<file path="config.mk">
export PLATFORM = ihp-sg13g2
export DESIGN_NAME = voice_sequencer
export DESIGN_NICKNAME = d
export VERILOG_FILES = /design/src/rtl/voice_sequencer.sv
export SDC_FILE = /design/constraint.sdc
export NUM_CORES = 1
export LEC_CHECK = 0
export BUFFER_PORTS_ARGS = -buffer_cell sg13g2_buf_2
export CORE_ASPECT_RATIO = 1.25
export CORE_MARGIN = 30
export CORE_UTILIZATION = 50
export DETAILED_ROUTE_END_ITERATION = 7
export GPL_ROUTABILITY_DRIVEN = 0
export GPL_TIMING_DRIVEN = 0
export HOLD_SLACK_MARGIN = 0.12
export PLACE_DENSITY = 0.73
export SLEW_MARGIN = 10
export SYNTH_ARGS = -nofsm -noshare
export SYNTH_HDL_FRONTEND = slang
export SYNTH_SLANG_ARGS = --single-unit
</file>
<file path="constraint.sdc">
create_clock -name clk_i -period 5.61 [get_ports clk_i]
set_clock_uncertainty 0.1 [all_clocks]
set_input_delay 0.2805 -clock clk_i [delete_from_list [all_inputs] [get_ports clk_i]]
set_output_delay 0.2805 -clock clk_i [all_outputs]
set_load 0.005 [all_outputs]
</file>
<file path="src/rtl/voice_sequencer.sv">
// voice_sequencer: per-frame scheduler and mixer in front of the multi_voice generator.
// On a sample tick it snapshots every voice's settings, then for each voice starts
// the generator, waits for its sample (or a timeout), scales it by the voice gain and
// sums it into a signed 12-bit frame sample.
// Optional feature: define VOICE_SEQUENCER_CLIP_EN to saturate sample_o to [-512,511].
module voice_sequencer #(
  parameter int unsigned NUM_VOICES = 3,
  parameter int unsigned GAIN_W     = 8,
  parameter int unsigned TIMEOUT    = 15
) (
  input  logic                           clk_i,
  input  logic                           rst_i,
  input  logic                           sample_tick_i,
  input  logic [16*NUM_VOICES-1:0]       freq_words_i,
  input  logic [12*NUM_VOICES-1:0]       pw_words_i,
  input  logic [4*NUM_VOICES-1:0]        wave_sels_i,
  input  logic [GAIN_W*NUM_VOICES-1:0]   gains_i,
  output logic                           mv_start_o,
  output logic [1:0]                     mv_voice_o,
  output logic [15:0]                    mv_freq_o,
  output logic [11:0]                    mv_pw_o,
  output logic [3:0]                     mv_wave_sel_o,
  input  logic                           mv_ready_i,
  input  logic [9:0]                     mv_wave_i,
  output logic [11:0]                    sample_o,
  output logic                           sample_valid_o,
  output logic                           busy_o,
  output logic                           overrun_o,
  output logic                           timeout_o
);

  localparam int unsigned CntW      = $clog2(TIMEOUT + 1);
  localparam int unsigned ProdW     = GAIN_W + 12;
  localparam logic [1:0]  LastVoice = 2'(NUM_VOICES - 1);

  typedef enum logic [2:0] {StIdle, StStart, StWait, StAcc, StOut} state_e;

  state_e                         state_q, state_d;
  logic [1:0]                     voice_q, voice_d;
  logic [CntW-1:0]                cnt_q, cnt_d;
  logic [9:0]                     wave_q, wave_d;
  logic signed [11:0]             acc_q, acc_d;
  logic [16*NUM_VOICES-1:0]       freq_q, freq_d;
  logic [12*NUM_VOICES-1:0]       pw_q, pw_d;
  logic [4*NUM_VOICES-1:0]        sel_q, sel_d;
  logic [GAIN_W*NUM_VOICES-1:0]   gain_q, gain_d;
  logic [11:0]                    sample_q, sample_d;
  logic                           valid_q, valid_d;
  logic                           overrun_q, overrun_d;
  logic                           timeout_q, timeout_d;

  logic [GAIN_W-1:0]              gain_sel;
  logic signed [10:0]             s_val;
  logic signed [ProdW-1:0]        prod;
  logic signed [11:0]             contrib;
  logic signed [11:0]             clip_val;

  assign mv_start_o     = (state_q == StStart);
  assign busy_o         = (state_q != StIdle);
  assign sample_o       = sample_q;
  assign sample_valid_o = valid_q;
  assign overrun_o      = overrun_q;
  assign timeout_o      = timeout_q;
  assign mv_voice_o     = voice_q;

  // Route the snapshot fields of the active voice to the generator; holds in idle.
  always_comb begin
    mv_freq_o     = '0;
    mv_pw_o       = '0;
    mv_wave_sel_o = '0;
    gain_sel      = '0;
    for (int v = 0; v < NUM_VOICES; v++) begin
      if (voice_q == 2'(v)) begin
        mv_freq_o     = freq_q[16*v +: 16];
        mv_pw_o       = pw_q[12*v +: 12];
        mv_wave_sel_o = sel_q[4*v +: 4];
        gain_sel      = gain_q[GAIN_W*v +: GAIN_W];
      end
    end
  end

  // Centre the sample around zero, scale by gain, floor-divide by 2^GAIN_W.
  always_comb begin
    s_val   = $signed({1'b0, wave_q}) - 11'sd512;
    prod    = ProdW'(s_val) * ProdW'($signed({1'b0, gain_sel}));
    contrib = 12'(prod >>> GAIN_W);
  end

  // Output value of a finished frame, optionally saturated.
  always_comb begin
`ifdef VOICE_SEQUENCER_CLIP_EN
    if (acc_q > 12'sd511) begin
      clip_val = 12'sd511;
    end else if (acc_q < -12'sd512) begin
      clip_val = -12'sd512;
    end else begin
      clip_val = acc_q;
    end
`else
    clip_val = acc_q;
`endif
  end

  // Frame FSM next-state and datapath updates.
  always_comb begin
    state_d   = state_q;
    voice_d   = voice_q;
    cnt_d     = cnt_q;
    wave_d    = wave_q;
    acc_d     = acc_q;
    freq_d    = freq_q;
    pw_d      = pw_q;
    sel_d     = sel_q;
    gain_d    = gain_q;
    sample_d  = sample_q;
    valid_d   = 1'b0;
    overrun_d = overrun_q;
    timeout_d = timeout_q;

    // A tick is only taken in idle; any tick during a frame is dropped and flagged.
    if (sample_tick_i && (state_q != StIdle)) begin
      overrun_d = 1'b1;
    end

    case (state_q)
      StIdle: begin
        if (sample_tick_i) begin
          freq_d  = freq_words_i;
          pw_d    = pw_words_i;
          sel_d   = wave_sels_i;
          gain_d  = gains_i;
          acc_d   = '0;
          voice_d = '0;
          state_d = StStart;
        end
      end
      StStart: begin
        cnt_d   = '0;
        state_d = StWait;
      end
      StWait: begin
        // Ready wins even in the last allowed cycle; the wait lasts at most TIMEOUT cycles.
        if (mv_ready_i) begin
          wave_d  = mv_wave_i;
          state_d = StAcc;
        end else if (cnt_q == CntW'(TIMEOUT - 1)) begin
          wave_d    = 10'd512;
          timeout_d = 1'b1;
          state_d   = StAcc;
        end else begin
          cnt_d = cnt_q + 1'b1;
        end
      end
      StAcc: begin
        acc_d = acc_q + contrib;
        if (voice_q == LastVoice) begin
          state_d = StOut;
        end else begin
          voice_d = voice_q + 2'd1;
          state_d = StStart;
        end
      end
      StOut: begin
        sample_d = clip_val;
        valid_d  = 1'b1;
        state_d  = StIdle;
      end
      default: state_d = StIdle;
    endcase
  end

  // State and datapath registers; reset aborts any frame in flight.
  always_ff @(posedge clk_i or posedge rst_i) begin
    if (rst_i) begin
      state_q   <= StIdle;
      voice_q   <= '0;
      cnt_q     <= '0;
      wave_q    <= '0;
      acc_q     <= '0;
      freq_q    <= '0;
      pw_q      <= '0;
      sel_q     <= '0;
      gain_q    <= '0;
      sample_q  <= '0;
      valid_q   <= 1'b0;
      overrun_q <= 1'b0;
      timeout_q <= 1'b0;
    end else begin
      state_q   <= state_d;
      voice_q   <= voice_d;
      cnt_q     <= cnt_d;
      wave_q    <= wave_d;
      acc_q     <= acc_d;
      freq_q    <= freq_d;
      pw_q      <= pw_d;
      sel_q     <= sel_d;
      gain_q    <= gain_d;
      sample_q  <= sample_d;
      valid_q   <= valid_d;
      overrun_q <= overrun_d;
      timeout_q <= timeout_d;
    end
  end

endmodule

</file>
==> impl_metrics.env, run 1 <==
export IMPL_status="finished, violations left"
export IMPL_violations="max-fanout violations"
export IMPL_worstMarginPinSlew_ns=0.417
export IMPL_mappedNetlistArea_mm2=0.0219
export IMPL_routed_wirelength_mm=61.9
export IMPL_critPathTopFamily="buffers and inverters"
export IMPL_final_hold_viol_count=0
export IMPL_maxCapViolCount=0
export IMPL_first_pass_iters=5
export IMPL_clk_pin_slew_ns=0.03
export IMPL_overflow=0
export IMPL_start_kind="register"
export IMPL_post_route_min_period_ns=5.29
export IMPL_r2r_start="mv_voice_o[1]"
export IMPL_initial_core_util_pct=51.0
export IMPL_setup_viol=0
export IMPL_syn_area_per_cell_um2=15.2
export IMPL_reg2reg_depth=34
export IMPL_finalCritPeriodShare_pct=94.2
export IMPL_final_nets=2066
export IMPL_n_antenna_cell=0
export IMPL_wl_metal3_mm=23.8
export IMPL_die_x_um=247
export IMPL_grt_max_degree=17
export IMPL_final_fill_count=2024
export IMPL_worstPathMaxFanout=8
export IMPL_max_stage_delay_ns=0.26
export IMPL_design_area_mm2=0.0282
export IMPL_place_hpwl_mm=44.3
export IMPL_htree_levels=5
export IMPL_clk_latency_ns=0.38
export IMPL_cts_tree="done"
export IMPL_cts_made_buffers=49
export IMPL_slew_headroom_pct=83.4
export IMPL_coreArea_mm2=0.0431
export IMPL_wl_per_cell_um=32.0
export IMPL_drc_errors=0
export IMPL_whs_endpoint="timeout_o"
export IMPL_clockBufferDepth=3
export IMPL_ys_types=38
export IMPL_required_ns=5.77
export IMPL_groute_usage_overall_pct=11.1
export IMPL_port_buffers=184
export IMPL_dr_wl_metal4_mm=6.03
export IMPL_numClockSinks=166
export IMPL_ant_nets=0
export IMPL_grt_pass1_vias=12600
export IMPL_dieArea_mm2=0.0728
export IMPL_route_vias_total=13000
export IMPL_drv_fanout=1
export IMPL_hold_depth=1
export IMPL_metal2_length_mm=32.1
export IMPL_slew_viol_final=0
export IMPL_path_buf_inv=12
export IMPL_min_from="timeout_o"
export IMPL_fp_dieH_um=294
export IMPL_nWellTaps=0
export IMPL_yosys_warnings=1
export IMPL_cp_data_arrival_time_ns=5.45
export IMPL_drt_iter0_markers=1194
export IMPL_clock_root_buffer="buf_8"
export IMPL_antenna_found_initial=0
export IMPL_ys_seq_elements=166
export IMPL_pin_count=185
export IMPL_path_class="register to register"
export IMPL_synth_flop_cell="dfrbpq_1"
export IMPL_placed_cell_area_mm2=0.0244
export IMPL_rr_endpoint="acc_q[11]"
export IMPL_syn_inst=1447
export IMPL_seq_area_frac_synth_pct=37.1
export IMPL_fmax_mhz=189
export IMPL_cpMaxStageDelayCell="dfrbpq_1"
export IMPL_hold_class="register to register"
export IMPL_endpoint_kind="register"
export IMPL_drive_above_1_share_pct=15.6
export IMPL_num_rows=61
export IMPL_syn_num_nets=1581
export IMPL_syn2layout_area_growth_pct=28.5
export IMPL_grt_pass1_wl_mm=92.5
export IMPL_vias_per_cell=6.70
export IMPL_rrSetupSlack_ns=0.32
==> logic make-up after synthesis <==
family / Yosys count / synth area share [%]
simple gates: 534 / 21.8
xor+xnor: 106 / 7.01
buf+inv: 169 / 6.73
flops: 166 / 37.1
compound gates: 318 / 14.6
mux: 154 / 12.8
==> layer usage <==
layer / up-vias / global-route usage (%) / part of all wire (%)
Metal2: 6114 / 29.8 / 52
Metal5: - / 0 / 0.023
Metal3: 691 / 14.8 / 38
Metal4: 4 / 1.69 / 9.7
Metal1: 6165 / - / -
==> through the flow <==
step | setup TNS, ns | utilization [%] | instances | setup WS [ns] | hold WS [ns]
floorplan | 0 | - | 1447 | 1.54 | 0.170
global placement | 0 | 54.8 | 1631 | 0.877 | 0.172
detailed placement | 0 | 56.6 | 1739 | 0.0594 | 0.175
CTS | 0 | 65.2 | 1926 | 0.0418 | 0.182
global route | -0.0106 | 65.5 | 1936 | -0.0106 | 0.185
finish | 0 | 65.5 | 1936 | 0.324 | 0.180
==> sequential cells by signal (all words and copies together), names as in the netlist, 2 cells and up <==
signal	count
gain_q	24
state_q	3
acc_q	12
cnt_q	4
sel_q	12
freq_q	48
mv_voice_o	2
wave_q	10
sample_o	12
pw_q	36
==> final cells by class <==
class / count / area, um2 / share of cell area, %
inverter: 42 / 234 / 0.830
sequential: 166 / 8130 / 28.8
multi-input combinational: 1112 / 12300 / 43.8
timing repair buffer: 434 / 4710 / 16.7
clock inverter: 6 / 32.7 / 0.116
clock buffer: 49 / 1500 / 5.33
buffer: 127 / 1240 / 4.40
==> Yosys cell counts, drive strengths merged (37+ instances only) <==
library cell	count	share of area (%)
a22oi	44	2.2
xor2	37	2.4
buf	127	5.7
nand2	162	5.4
mux2	154	13
nand3	46	1.9
nor2	63	2.1
a21oi	83	3.5
inv	42	1.1
xnor2	69	4.6
o21ai	139	5.7
dfrbpq	166	37
and2	73	3.0
==> how the worst max path moves through the flow <==
| stage | from | end | depth (start not counted) |
|---|---|---|---|
| after floorplan | mv_voice_o[1] | acc_q[11] | 26 |
| after global placement | mv_voice_o[0] | acc_q[11] | 27 |
| after detailed placement | mv_voice_o[0] | acc_q[11] | 30 |
| after CTS | mv_voice_o[0] | acc_q[11] | 30 |
| after global routing | mv_voice_o[0] | acc_q[11] | 33 |
| final | mv_voice_o[1] | acc_q[11] | 34 |
==> layout by cell type, fill, tap and decap left out, drive strengths merged <==
master       Yosys  layout
a21o            28      28
a21oi           83      83
a221oi          24      24
a22oi           44      44
and2            73      73
and3            16      16
and4            11      11
buf            127     478
dfrbpq         166     166
dlygate4sd3      0     132
inv             42      48
mux2           154     154
nand2          162     162
nand2b          20      20
nand3           46      46
nand3b           6       6
nand4           31      31
nor2            63      63
nor2b           22      22
nor3            26      26
nor4            12      12
o21ai          139     139
or2             24      24
or3             16      16
or4              6       6
xnor2           69      69
xor2            37      37
==> what timing repair did <==
item / CTS / global route
endpoints found under the setup margin: 0 / 5
hold endpoints to repair: 135 / 0
gates resized for setup: 0 / 8
setup buffers: 0 / 10
hold buffers: 132 / 0
Power of run 1 is left out: the tool's default activity adds up to more than one toggle a clock period on the data nets, which glitch-free logic cannot reach.
==> run 2, diff against run 1 <==
- clock period: 5.61 -> 6.4 ns (I/O delays scaled with it)
==> run 2 against run 1 <==
The run still ends with max-fanout violations unresolved. Cell area is 0.46% lower. Sequential cell count stayed put. Count of clock-buffer cells in the layout stayed put. Critical endpoint unchanged. Highest routed layer unchanged.
==> impl_metrics.env, run 2 (same netlist as run 1, synthesis figures left out) <==
export IMPL_numClockSinks=166
export IMPL_r2r_start="mv_voice_o[0]"
export IMPL_slew_headroom_pct=83.1
export IMPL_drc_errors=0
export IMPL_n_antenna_cell=0
export IMPL_placed_cell_area_mm2=0.0244
export IMPL_holdWs_ns=0.170
export IMPL_hold_class="primary input to register"
export IMPL_initial_core_util_pct=51.0
export IMPL_nWellTaps=0
export IMPL_drive_above_1_share_pct=15.2
export IMPL_route_vias_total=12900
export IMPL_fmax_mhz=180
export IMPL_post_route_min_period_ns=5.57
export IMPL_worstPathMaxFanout=8
export IMPL_port_buffers=184
export IMPL_drv_fanout=1
export IMPL_status="finished, violations left"
export IMPL_wl_per_cell_um=32.1
export IMPL_endpoint_kind="register"
export IMPL_final_fill_count=2025
export IMPL_syn2layout_area_growth_pct=27.9
export IMPL_worstSetupStartpoint="mv_voice_o[0]"
export IMPL_vias_per_cell=6.72
export IMPL_antenna_found_initial=0
export IMPL_cts_tree="done"
export IMPL_cts_setup_buffers=0
export IMPL_violations="max-fanout violations"
export IMPL_routed_wirelength_mm=61.7
export IMPL_groute_usage_overall_pct=11.1
export IMPL_max_stage_delay_ns=0.32
export IMPL_dieArea_mm2=0.0728
export IMPL_rr_endpoint="acc_q[11]"
export IMPL_cts_made_buffers=49
export IMPL_tns_ns=0
export IMPL_final_hold_viol_count=0
export IMPL_clk_pin_slew_ns=0.03
export IMPL_first_pass_iters=5
export IMPL_setup_viol=0
export IMPL_die_x_um=247
export IMPL_required_ns=6.56
export IMPL_finalCritPeriodShare_pct=87.0
export IMPL_place_hpwl_mm=44.3
export IMPL_busiest_layer="Metal2"
export IMPL_fp_dieH_um=294
export IMPL_num_rows=61
export IMPL_overflow=0
export IMPL_final_common_cell="buf_2"
export IMPL_pin_count=185
export IMPL_rsz0062_at_grt="no"
export IMPL_clk_latency_ns=0.38
export IMPL_rrSetupSlack_ns=0.83
export IMPL_htree_levels=5
export IMPL_min_from="mv_ready_i"
export IMPL_slew_viol_final=0
export IMPL_largest_reg_flops=48
export IMPL_design_area_mm2=0.0281
export IMPL_use_metal4_pct=1.69
export IMPL_grt_pass1_vias=12600
export IMPL_worstMarginPinSlew_ns=0.425
export IMPL_clock_root_buffer="buf_8"
export IMPL_final_nets=2055
export IMPL_cp_data_arrival_time_ns=5.73
export IMPL_hold_depth=5
export IMPL_cpMaxStageDelayCell="xnor2_1"
export IMPL_regMostFlops="freq_q"
export IMPL_reg_top3="freq_q: 48 flops, pw_q: 36 flops, gain_q: 24 flops"
export IMPL_reg2reg_depth=30
export IMPL_hold_buffers=131
export IMPL_metal2_usage_pct=29.8
export IMPL_clockBufferDepth=3
export IMPL_drt_iter0_markers=1108
export IMPL_maxCapViolCount=0
export IMPL_whs_endpoint="cnt_q[1]"
export IMPL_post_cts_resize_count=0
export IMPL_ant_nets=0
export IMPL_final_cell_mix="buf_2, buf_1, dfrbpq_1"
export IMPL_coreArea_mm2=0.0431
export IMPL_grt_pass1_wl_mm=92.5
export IMPL_grt_max_degree=17
export IMPL_globalRoutemetal3Util_pct=14.8
export IMPL_start_kind="register"
export IMPL_path_class="register to register"
[run 2: through the flow]
step	cells	utilization, %	setup slack, ns
final	1925	65.2	0.830
after global routing	1925	65.2	0.420
after CTS	1925	65.2	0.832
after detailed placement	1739	56.6	0.849
after global placement	1631	54.8	1.67
after floorplan	1447	-	2.33
[run 2: cell type report]
cell class / instances / area (um2) / share of cell area, %
Sequential cell: 166 / 8130 / 29.0
Multi-Input combinational cell: 1112 / 12300 / 43.9
Inverter: 42 / 234 / 0.834
Buffer: 127 / 1240 / 4.42
Clock buffer: 49 / 1500 / 5.36
Clock inverter: 6 / 32.7 / 0.116
Timing Repair Buffer: 423 / 4590 / 16.4
[run 2: worst max-delay path, delay by kind of cell, from the launching register on]
kind,cells,cell delay (ns)
AOI/OAI and AO/OA,8,1.38
xor gates and xnor gates,3,0.56
buffers and inverters,9,1.40
DFF,1,0.25
muxes,2,0.43
and+or+nand+nor,8,1.31
[run 2: worst max-delay path by stage]
stage	to	slack [ns]	cells past startpoint
after floorplan	acc_q[11]	2.33	26
after global placement	acc_q[11]	1.67	27
after detailed placement	acc_q[11]	0.85	30
after CTS	acc_q[11]	0.83	30
after global routing	acc_q[11]	0.42	30
final	acc_q[11]	0.83	30
[run 2: per-layer routing]
metal | up-vias | part of all wire (%) | wire length, um
Metal2 | 6074 | 51 | 31700
Metal3 | 712 | 39 | 23800
Metal1 | 6145 | - | -
Metal5 | - | 0.055 | 34
Metal4 | 11 | 10 | 6190
Power of run 2 is left out for the same reason.
